--- src/rtl/mrc_seq_pkg.sv ---
// mrc_seq_pkg: shared definitions for the skip-digit error-correcting MRC pass sequencer.
// Holds the sign encoding, the skip-index width and the sequencer FSM state type.
package mrc_seq_pkg;

  localparam int SKIP_W = 3;

  localparam logic [1:0] SGN_POS = 2'b00;
  localparam logic [1:0] SGN_NEG = 2'b01;
  localparam logic [1:0] SGN_INV = 2'b10;

  typedef enum logic [1:0] {
    ST_IDLE  = 2'd0,
    ST_ISSUE = 2'd1,
    ST_DRAIN = 2'd2,
    ST_DONE  = 2'd3
  } seq_state_e;

  // A pass result is legitimate only when the range bit (MSB) is clear.
  function automatic logic sgn_is_valid(input logic [1:0] s);
    return (s[1] == 1'b0);
  endfunction

endpackage

--- src/rtl/mrc_sign_vote.sv ---
// mrc_sign_vote: combinational vote over NUM_SKIP skip-digit pass signs for one channel.
// Unanimous valid passes give a clean sign; a single surviving valid pass is a
// correction at its skip index; anything else is reported uncorrectable.
module mrc_sign_vote
  import mrc_seq_pkg::*;
#(
  parameter int NUM_SKIP = 4
) (
  input  logic [NUM_SKIP-1:0][1:0] sgn_in,
  output logic [1:0]               sgn_out,
  output logic                     corr,
  output logic                     uncorr,
  output logic [SKIP_W-1:0]        skip
);

  logic [3:0]        n_valid;
  logic              agree;
  logic [1:0]        single_sgn;
  logic [SKIP_W-1:0] single_idx;

  // Tally the valid passes, remember the last valid one, and check full agreement.
  always_comb begin
    n_valid    = '0;
    agree      = 1'b1;
    single_sgn = SGN_INV;
    single_idx = '0;
    for (int i = 0; i < NUM_SKIP; i++) begin
      if (sgn_is_valid(sgn_in[i])) begin
        n_valid    = n_valid + 4'd1;
        single_sgn = sgn_in[i];
        single_idx = SKIP_W'(i);
      end
      if (sgn_in[i] != sgn_in[0]) begin
        agree = 1'b0;
      end
    end
  end

  // Resolve the tally into the voted sign and correction status.
  always_comb begin
    sgn_out = SGN_INV;
    corr    = 1'b0;
    uncorr  = 1'b1;
    skip    = '0;
    if ((n_valid == 4'(NUM_SKIP)) && agree) begin
      sgn_out = sgn_in[0];
      uncorr  = 1'b0;
    end else if (n_valid == 4'd1) begin
      sgn_out = single_sgn;
      corr    = 1'b1;
      uncorr  = 1'b0;
      skip    = single_idx;
    end
  end

endmodule

--- src/rtl/mrc_ec_pass_sequencer.sv ---
// mrc_ec_pass_sequencer: issues NUM_SKIP back-to-back skip-digit passes per accepted
// residue word into the no-stall MRC pipe, tracks the fixed pipe latency, captures
// the dual A/B sign returns and votes them into a corrected result.
// Optional build macro MRC_SEQ_PERF_CNT_EN adds saturating word/corr/uncorr counters.
module mrc_ec_pass_sequencer
  import mrc_seq_pkg::*;
#(
  parameter int DATA_WIDTH = 18,
  parameter int NUM_SKIP   = 4,
  parameter int PIPE_LAT   = 6,
  parameter int TAG_W      = 4
) (
  input  logic                  clk,
  input  logic                  rst_n,
  input  logic                  req_valid,
  output logic                  req_ready,
  input  logic [TAG_W-1:0]      req_tag,
  input  logic [DATA_WIDTH-1:0] req_digit,
  output logic                  pipe_issue,
  output logic [SKIP_W-1:0]     pipe_skip_sel,
  output logic [DATA_WIDTH-1:0] pipe_digit,
  input  logic [1:0]            pipe_sgn_A,
  input  logic [1:0]            pipe_sgn_B,
  output logic                  res_valid,
  input  logic                  res_ready,
  output logic [TAG_W-1:0]      res_tag,
  output logic [1:0]            res_sgn_A,
  output logic [1:0]            res_sgn_B,
  output logic [1:0]            res_corr,
  output logic [1:0]            res_uncorr,
  output logic [SKIP_W-1:0]     res_skip_A,
  output logic [SKIP_W-1:0]     res_skip_B
`ifdef MRC_SEQ_PERF_CNT_EN
  ,
  output logic [31:0]           cnt_words,
  output logic [31:0]           cnt_corr,
  output logic [31:0]           cnt_uncorr
`endif
);

  seq_state_e                     state_q, state_d;
  logic [SKIP_W-1:0]              pass_cnt;
  logic [TAG_W-1:0]               tag_q;
  logic [PIPE_LAT-1:0]            trk_vld;
  logic [PIPE_LAT-1:0][SKIP_W-1:0] trk_skip;
  logic [NUM_SKIP-1:0][1:0]       slot_a, slot_b;
  logic [NUM_SKIP-1:0][1:0]       vote_in_a, vote_in_b;
  logic                           accept, last_pass, cap_en, last_cap, finish;
  logic [SKIP_W-1:0]              cap_idx;
  logic [1:0]                     v_sgn_a, v_sgn_b;
  logic                           v_corr_a, v_corr_b, v_uncorr_a, v_uncorr_b;
  logic [SKIP_W-1:0]              v_skip_a, v_skip_b;

  assign accept    = req_valid & req_ready;
  assign last_pass = (pass_cnt == SKIP_W'(NUM_SKIP - 1));
  assign cap_en    = trk_vld[PIPE_LAT-1];
  assign cap_idx   = trk_skip[PIPE_LAT-1];
  assign last_cap  = cap_en & (cap_idx == SKIP_W'(NUM_SKIP - 1));
  assign finish    = (state_q == ST_DRAIN) & last_cap;

  // State register.
  always_ff @(posedge clk or negedge rst_n) begin
    if (!rst_n) begin
      state_q <= ST_IDLE;
    end else begin
      state_q <= state_d;
    end
  end

  // Next-state logic: accept, issue every pass, drain the pipe, hold the result.
  always_comb begin
    state_d = state_q;
    case (state_q)
      ST_IDLE:  if (accept)    state_d = ST_ISSUE;
      ST_ISSUE: if (last_pass) state_d = ST_DRAIN;
      ST_DRAIN: if (last_cap)  state_d = ST_DONE;
      ST_DONE:  if (res_ready) state_d = ST_IDLE;
      default:                 state_d = ST_IDLE;
    endcase
  end

  // Outputs decoded from state; req_ready is forced low while reset is held.
  always_comb begin
    req_ready     = (state_q == ST_IDLE) & rst_n;
    pipe_issue    = (state_q == ST_ISSUE);
    pipe_skip_sel = (state_q == ST_ISSUE) ? pass_cnt : '0;
    res_valid     = (state_q == ST_DONE);
  end

  // Request capture and pass counter.
  always_ff @(posedge clk or negedge rst_n) begin
    if (!rst_n) begin
      tag_q      <= '0;
      pipe_digit <= '0;
      pass_cnt   <= '0;
    end else if (accept) begin
      tag_q      <= req_tag;
      pipe_digit <= req_digit;
      pass_cnt   <= '0;
    end else if (state_q == ST_ISSUE) begin
      pass_cnt   <= pass_cnt + SKIP_W'(1);
    end
  end

  // Latency tracker: each issued pass reappears PIPE_LAT cycles later with its skip index.
  always_ff @(posedge clk or negedge rst_n) begin
    if (!rst_n) begin
      trk_vld  <= '0;
      trk_skip <= '0;
    end else begin
      for (int i = PIPE_LAT - 1; i > 0; i--) begin
        trk_vld[i]  <= trk_vld[i-1];
        trk_skip[i] <= trk_skip[i-1];
      end
      trk_vld[0]  <= pipe_issue;
      trk_skip[0] <= pipe_skip_sel;
    end
  end

  // Merge the returning sign into its slot so the vote sees a capture in the same cycle.
  always_comb begin
    vote_in_a = slot_a;
    vote_in_b = slot_b;
    for (int i = 0; i < NUM_SKIP; i++) begin
      if (cap_en && (cap_idx == SKIP_W'(i))) begin
        vote_in_a[i] = pipe_sgn_A;
        vote_in_b[i] = pipe_sgn_B;
      end
    end
  end

  // Sign slots, one per skip index, updated when a tracked pass emerges.
  always_ff @(posedge clk or negedge rst_n) begin
    if (!rst_n) begin
      slot_a <= '0;
      slot_b <= '0;
    end else begin
      slot_a <= vote_in_a;
      slot_b <= vote_in_b;
    end
  end

  mrc_sign_vote #(.NUM_SKIP(NUM_SKIP)) u_vote_a (
    .sgn_in  (vote_in_a),
    .sgn_out (v_sgn_a),
    .corr    (v_corr_a),
    .uncorr  (v_uncorr_a),
    .skip    (v_skip_a)
  );

  mrc_sign_vote #(.NUM_SKIP(NUM_SKIP)) u_vote_b (
    .sgn_in  (vote_in_b),
    .sgn_out (v_sgn_b),
    .corr    (v_corr_b),
    .uncorr  (v_uncorr_b),
    .skip    (v_skip_b)
  );

  // Result registers, loaded once on entry to DONE and held until consumed.
  always_ff @(posedge clk or negedge rst_n) begin
    if (!rst_n) begin
      res_tag    <= '0;
      res_sgn_A  <= '0;
      res_sgn_B  <= '0;
      res_corr   <= '0;
      res_uncorr <= '0;
      res_skip_A <= '0;
      res_skip_B <= '0;
    end else if (finish) begin
      res_tag    <= tag_q;
      res_sgn_A  <= v_sgn_a;
      res_sgn_B  <= v_sgn_b;
      res_corr   <= {v_corr_b, v_corr_a};
      res_uncorr <= {v_uncorr_b, v_uncorr_a};
      res_skip_A <= v_skip_a;
      res_skip_B <= v_skip_b;
    end
  end

`ifdef MRC_SEQ_PERF_CNT_EN
  // Saturating performance counters advanced on each result handshake.
  always_ff @(posedge clk or negedge rst_n) begin
    if (!rst_n) begin
      cnt_words  <= '0;
      cnt_corr   <= '0;
      cnt_uncorr <= '0;
    end else if (res_valid && res_ready) begin
      if (cnt_words != '1)                    cnt_words  <= cnt_words + 32'd1;
      if ((|res_corr) && (cnt_corr != '1))     cnt_corr   <= cnt_corr + 32'd1;
      if ((|res_uncorr) && (cnt_uncorr != '1)) cnt_uncorr <= cnt_uncorr + 32'd1;
    end
  end
`endif

endmodule

--- config.mk ---
export PLATFORM = ihp-sg13g2
export DESIGN_NAME = mrc_ec_pass_sequencer
export DESIGN_NICKNAME = d
export VERILOG_FILES = /design/src/rtl/mrc_seq_pkg.sv /design/src/rtl/mrc_sign_vote.sv /design/src/rtl/mrc_ec_pass_sequencer.sv
export SDC_FILE = /design/constraint.sdc
export NUM_CORES = 1
export LEC_CHECK = 0
export BUFFER_PORTS_ARGS = -buffer_cell sg13g2_buf_2
export CORE_MARGIN = 20
export CORE_UTILIZATION = 54
export DETAILED_ROUTE_END_ITERATION = 12
export PLACE_DENSITY_LB_ADDON = 0.3
export SLEW_MARGIN = 0
export SYNTH_ARGS = -nofsm -noshare
export SYNTH_HDL_FRONTEND = slang
export SYNTH_HIERARCHICAL = 1
export SYNTH_SLANG_ARGS = --single-unit
--- constraint.sdc ---
create_clock -name clk -period 2 [get_ports clk]
set_input_delay 0.1 -clock clk [delete_from_list [all_inputs] [get_ports clk]]
set_output_delay 0.1 -clock clk [all_outputs]
set_load 0.01 [all_outputs]
==> impl_metrics.toml, run 1 <==
[run_status]
status = "finished, violations left"
violations = "max-fanout violations"

[clock_tree]
path_clk_slew_ps = 30
cts_root_buffer = "buf_4"
clockBufferDepth = 2
cts.sinks = 85
post-cts-setup-buffers = 0
htree_levels = 4
clk_latency_ps = 330
cts_tree = "done"
cts-resized-gates = 0
numCtsBuffers = 17

[floorplan]
rows = 27
die_x_um = 147
core-area_um2 = 10900
fp.dieArea_um2 = 21600
die_h_um = 147
ios = 72
nWellTaps = 0
initial_core_util_pct = 56.7

[grt]
grt_pass1_wl_mm = 15.2
grt-ovfl-total = 0
grtUsageTotal_pct = 6.52
antenna_found_initial = 0
grt_start_max_net_pins = 17
grt_pass1_vias = 2250

[sta]
post-route-min-period_ps = 1640
drv_fanout = 1
clock_skew_ps = 3.84
setup_viol = 0
grt_setup_unrepaired = "false"
maxSlewHeadroom_pct = 85.5
setup_tns_ps = 0
hold_viol = 0
max_freq_ghz = 0.611
worstMarginPinSlew_ps = 364
slew_violations = 0
fin_crit_sh_pct = 81.8
whs_ps = 40.8

[routing]
drc = 0
routed_wirelength_mm = 10.0
first_pass_iters = 5
vias_per_cell = 5.73
drtIter0Drc = 113
postRouteAntennaNets = 0
wl_per_cell_um = 27.5
num_vias = 2091

[logic_synthesis]
syn_inst = 233
synth_seq_cells = 85
syn-num-nets = 263
synth_comb_area_leader = "multiplexers"
yosysWarnings = 5
synth_compound_area_share_pct = 2.20
ys_seq_area_share_pct = 67.5
syn_area_um2 = 6170
synthMuxAreaShare_pct = 17.3
yosysUniqueCellTypes = 31
avgSynthCellArea_um2 = 26.5
yosys.area_share.xor_xnor_pct = 1.88
yosys.area_share.simple_pct = 7.45

[layout]
final_core_util_pct = 70.3
mostFrequentLayoutCell = "dfrbpq_1"
design_area_um2 = 7640
antenna_cells = 0
most-common-layout-cells = "dfrbpq_1, buf_2, mux2_1"
finalNetCount = 386
drive_above_1_share_pct = 27.1
syn2layout_area_growth_pct = 23.9

[pwr]
p_per_area_nw_per_um2 = 725
fin_total_pwr_mw = 5.54
peakVddDrop_uv = 5230
p_leak_nw = 264

[critical_path]
endpoint_kind = "register"
cp.arrival_ps = 1850
worstReg2RegEnd = "res_sgn_A[0]"
rrSetupSlack_ps = 360
critPathBufInv = 0
crit_chain = "nand3b_1 -> nor2_1 -> mux2_1 -> xor2_1 -> mux2_1 -> a22oi_1 -> a221oi_1 -> mux2_1"
cp_common_cell = "mux2_1"
r2r_start = "cap_idx[2]"
startpoint_type = "register"
crit_path_top_delay_cell = "mux2_1"
slowest_delay_ps = 310
rr_worst_depth = 8
worstPathRequired_ps = 2210
critPathTopFamily = "multiplexers"
crit_type = "register to register"
cp_max_fo = 8

[place]
io_buffer_count = 71
place_congestion = 0.562
dp_hpwl_mm = 7.48
place_area_um2 = 6810

[hold_path]
worstHoldStart = "pipe_sgn_B[0]"
min_to = "slot_b[2]"
hold_depth = 2
min_path_type = "input pin to register"

[run]
drv_cap = 0
how the worst max path moves through the flow:
| stage | startpoint | endpoint | cells past startpoint | slack [ps] |
|---|---|---|---|---|
| 2_1_floorplan | cap_idx[1] | res_sgn_A[1] | 8 | 470 |
| 3_3_place_gp | cap_idx[2] | res_sgn_A[0] | 8 | 420 |
| 3_5_place_dp | cap_idx[2] | res_sgn_A[0] | 8 | 370 |
| 4_1_cts | cap_idx[2] | res_sgn_A[0] | 8 | 350 |
| 5_1_grt | cap_idx[2] | res_sgn_A[0] | 8 | 220 |
| 6_report | cap_idx[2] | res_sgn_A[0] | 8 | 360 |
flip-flops by register name, summed over array words and instances, names as in the netlist:
name        count
pipe_digit     18
trk_skip       15
slot_a          8
slot_b          8
trk_vld         6
res_tag         4
tag_q           4
cap_idx         3
pass_cnt        3
res_skip_A      3
res_skip_B      3
res_corr        2
res_sgn_A       2
res_sgn_B       2
res_uncorr      2
state_q         2
area by class of cell:
cell class,instances,area [um^2]
Multi-Input combinational cell,124,1780
Timing Repair Buffer,114,1160
Clock inverter,11,59.9
Inverter,12,65.3
Fill cell,454,3240
Sequential cell,85,4160
Tie cell,2,14.5
Clock buffer,17,392
cells by family after synthesis:
family | Yosys count
buffers and inverters | 22
multiplexers | 58
XOR/XNOR | 8
AO/OA/AOI/OAI | 12
other | 2
AND/OR/NAND/NOR | 46
flip-flops | 85
synthesized netlist by cell type, drive strengths merged:
library cell,n,area (um^2)
inv,12,65.3
nand4,2,21.8
nand3,2,18.1
or4,1,14.5
dfrbpq,85,4160
nor2b,1,9.07
a21oi,2,18.1
mux2,58,1070
and3,3,38.1
xnor2,3,43.5
tielo,2,14.5
and4,2,29.0
a22oi,4,43.4
o21ai,2,18.1
nor4,6,76.2
a21o,1,12.7
a221oi,3,43.5
nand3b,2,25.4
nand2,2,14.5
and2,10,90.7
buf,10,142
nand2b,1,9.07
xor2,5,72.6
nor2,11,79.8
or3,1,14.5
nor3,2,18.1
per-stage QoR:
| step | worst slack, ps | instances |
|---|---|---|
| after global placement | 424 | 314 |
| after floorplan | 474 | 233 |
| final | 364 | 365 |
| after CTS | 352 | 365 |
| after detailed placement | 372 | 314 |
| after global routing | 221 | 365 |
report_power, final:
group	internal, mW	switching (mW)
clock network	0.619	0.416
registers	3.16	0.168
logic	0.612	0.560
worst register-to-register path, stage delays in order, from the launching register on:
cell and delay (ps):
dfrbpq_1 190, nand3b_1 160, nor2_1 230, mux2_1 310, xor2_1 130, mux2_1 130
a22oi_1 120, a221oi_1 110, mux2_1 140
per-layer routing:
layer	vias up	track usage [%]	wire length [um]
Metal1	1137	-	-
Metal2	928	17.1	5630
Metal3	26	9.87	4280
Metal4	0	0	112
Metal5	-	0	0
repair_timing:
item	CTS	global route
hold endpoints to repair	23	0
endpoints found under the setup margin	0	0
hold buffers	23	0
Power figures use the tool's default switching activity.
==> run 2, diff against run 1 <==
Settings changed: ABC_AREA set to 1, CORE_UTILIZATION 54 to 55.
Clock period 2 ns to 1.7 ns, I/O delays scaled along.
==> impl_metrics.toml, run 2 <==
[run_status]
status = "finished, violations left"
violations = "max-fanout violations"

[logic_synthesis]
yosysTopAreaCell = "dfrbpq_1"
syn-num-nets = 362
synth_seq_cells = 85
synth.most_common_cell = "dfrbpq_1"
ys_seq_area_share_pct = 62.6
avgSynthCellArea_um2 = 20.0
yosys-top-cells-area = "dfrbpq_1, mux2_1, nand2_1"
synth_top_area_share_pct = 62.6
yosysWarnings = 5
ys.flop_type = "dfrbpq_1"
yosysUniqueCellTypes = 25
syn_inst = 332
syn_area_um2 = 6650
synth_commonest_cells = "dfrbpq_1, nand2_1, inv_1, mux2_1, nor2_1"

[floorplan]
nWellTaps = 0
core-area_um2 = 11600
fp.dieArea_um2 = 22500
die_x_um = 150
rows = 28
initial_core_util_pct = 57.4
die_h_um = 150
ios = 72

[layout]
largest-register = "pipe_digit"
antenna_cells = 0
mostFrequentLayoutCell = "dfrbpq_1"
final_core_util_pct = 70.3
drive_above_1_share_pct = 28.5
most-common-layout-cells = "dfrbpq_1, buf_2, nand2_1"
syn2layout_area_growth_pct = 22.5
largest_register_ffs = 18
reg_top3 = "pipe_digit x18, trk_skip x15"
fillers = 495
finalNetCount = 491

[critical_path]
critPathBufInv = 3
crit_path_top_delay_cell = "dfrbpq_1"
crit_type = "register to register"
cp_common_cell = "nand2_1"
slowest_delay_ps = 190
cp_max_fo = 7
cp.arrival_ps = 1770
critPathTopFamily = "simple AND/OR/NAND/NOR gates"
crit_chain = "inv_1 -> nor2_1 -> nand2_1 -> buf_1 -> nand2_1 -> o21ai_1 -> inv_1 -> nand2_1 -> nor2_2 -> nand3_1 -> nand2_2 -> nor2b_2 -> mux2_1"
worstPathRequired_ps = 1920
endpoint_kind = "register"
startpoint_type = "register"

[clock_tree]
post-cts-setup-buffers = 0
clk_latency_ps = 330
numCtsBuffers = 17
clockBufferDepth = 2
htree_levels = 4
cts_root_buffer = "buf_4"
path_clk_slew_ps = 30
cts.sinks = 85
cts-resized-gates = 0
cts_tree = "done"

[routing]
drtIter0Drc = 120
wl_metal2_mm = 6.10
drc = 0
metal3_length_mm = 4.91
routed_wirelength_mm = 11.2
postRouteAntennaNets = 0
first_pass_iters = 4
wl_metal4_um = 145
num_vias = 2540
wl_per_cell_um = 23.7
vias_per_cell = 5.40

[place]
io_buffer_count = 71
dp_hpwl_mm = 8.02
place_congestion = 0.564

[sta]
grt_setup_unrepaired = "false"
setup_viol = 0
post-route-min-period_ps = 1560
drv_fanout = 1
clock_skew_ps = 4.59
maxSlewHeadroom_pct = 84.0
setup_tns_ps = 0
worstMarginPinSlew_ps = 402
slew_violations = 0
max_freq_ghz = 0.642
hold_viol = 0
fin_crit_sh_pct = 91.7

[grt]
grtUsagemetal2_pct = 18.1
grt_start_max_net_pins = 17
grtUsageTotal_pct = 7.15
metal3_usage_pct = 11.3
grt_pass1_wl_mm = 17.6
grt-ovfl-total = 0
grt.busiest_layer = "Metal2"
grtUsagemetal4_pct = 0
antenna_found_initial = 0
grt_pass1_vias = 2745

[pwr]
p_switching_mw = 1.78
comb_power_share_pct = 26.7
p_int_mw = 5.25
p_per_area_nw_per_um2 = 862
peakVddDrop_uv = 14300
p_leak_nw = 281
p_clk_share_pct = 17.5
seq_power_share_pct = 55.8
power_switching_share_pct = 25.3

[hold_path]
min_path_type = "input pin to register"

[run]
drv_cap = 0
run 2: kinds of logic (layout without fill, tap and decap cells):
group           after synthesis  count (layout)  synth area share, %
compound gates               32              32                 4.37
mux                          32              32                 8.92
simple gates                136             136                 17.8
xor+xnor                      2               2                0.437
flops                        85              85                 62.6
other cells                   2               2                0.218
buf+inv                      43             181                 5.59
run 2: what timing repair did:
action | in CTS | in global routing
endpoints found under the hold margin | 25 | 0
setup endpoints to repair | 0 | 0
hold buffers | 25 | 0
run 2: final cells by class:
cell class	instances	area, um^2	share of cell area [%]
clock buffer	17	392	4.81
clock inverter	11	59.9	0.735
inverter	34	200	2.45
multi-input combinational	202	2100	25.8
sequential	85	4160	51.1
tie	2	14.5	0.178
timing repair buffer	119	1220	15.0
run 2: worst paths after layout:
kind                              start       endpoint  slack (ps)  depth (start not counted)
setup / recovery             cap_idx[1]   res_sgn_B[1]         140                         13
hold reg to reg            trk_skip[13]     cap_idx[1]         190                          0
max in group asynchronous         rst_n   trk_skip[13]         590                          5
hold / removal                req_valid       tag_q[2]          20                          4
min in group asynchronous         rst_n  pipe_digit[0]         370                          2
setup reg to reg             cap_idx[1]   res_sgn_B[1]         140                         13
run 2: routing by layer:
layer | vias to the layer above | part of all wire, %
Metal1 | 1397 | -
Metal4 | 0 | 1.3
Metal2 | 1111 | 55
Metal5 | - | 0
Metal3 | 32 | 44
run 2: stage by stage:
stage | hold slack (ps) | cell area (um^2) | instances | setup WS [ps] | total power, mW
floorplan | 182 | 6650 | 332 | 284 | 5.20
global placement | 184 | 7290 | 417 | 238 | 5.68
detailed placement | 184 | 7290 | 417 | 190 | 5.76
CTS | 15.9 | 8150 | 470 | 170 | 7.04
global route | 17.8 | 8150 | 470 | 16.4 | 7.38
finish | 24.2 | 8150 | 470 | 142 | 7.02
run 2: tightest hold or removal path, cell delays in order:
cell,delay [ps]
buf_2,70
nand2_2,70
nor2_1,40
a21oi_1,30
run 2: power groups by stage:
stage	Combinational, mW	Clock (mW)	Sequential [mW]
6_report	1.87	1.23	3.92
5_1_grt	2.08	1.34	3.97
4_1_cts	1.86	1.26	3.93
3_5_place_dp	1.81	0	3.95
3_3_place_gp	1.75	0	3.93
2_1_floorplan	1.24	0	3.96
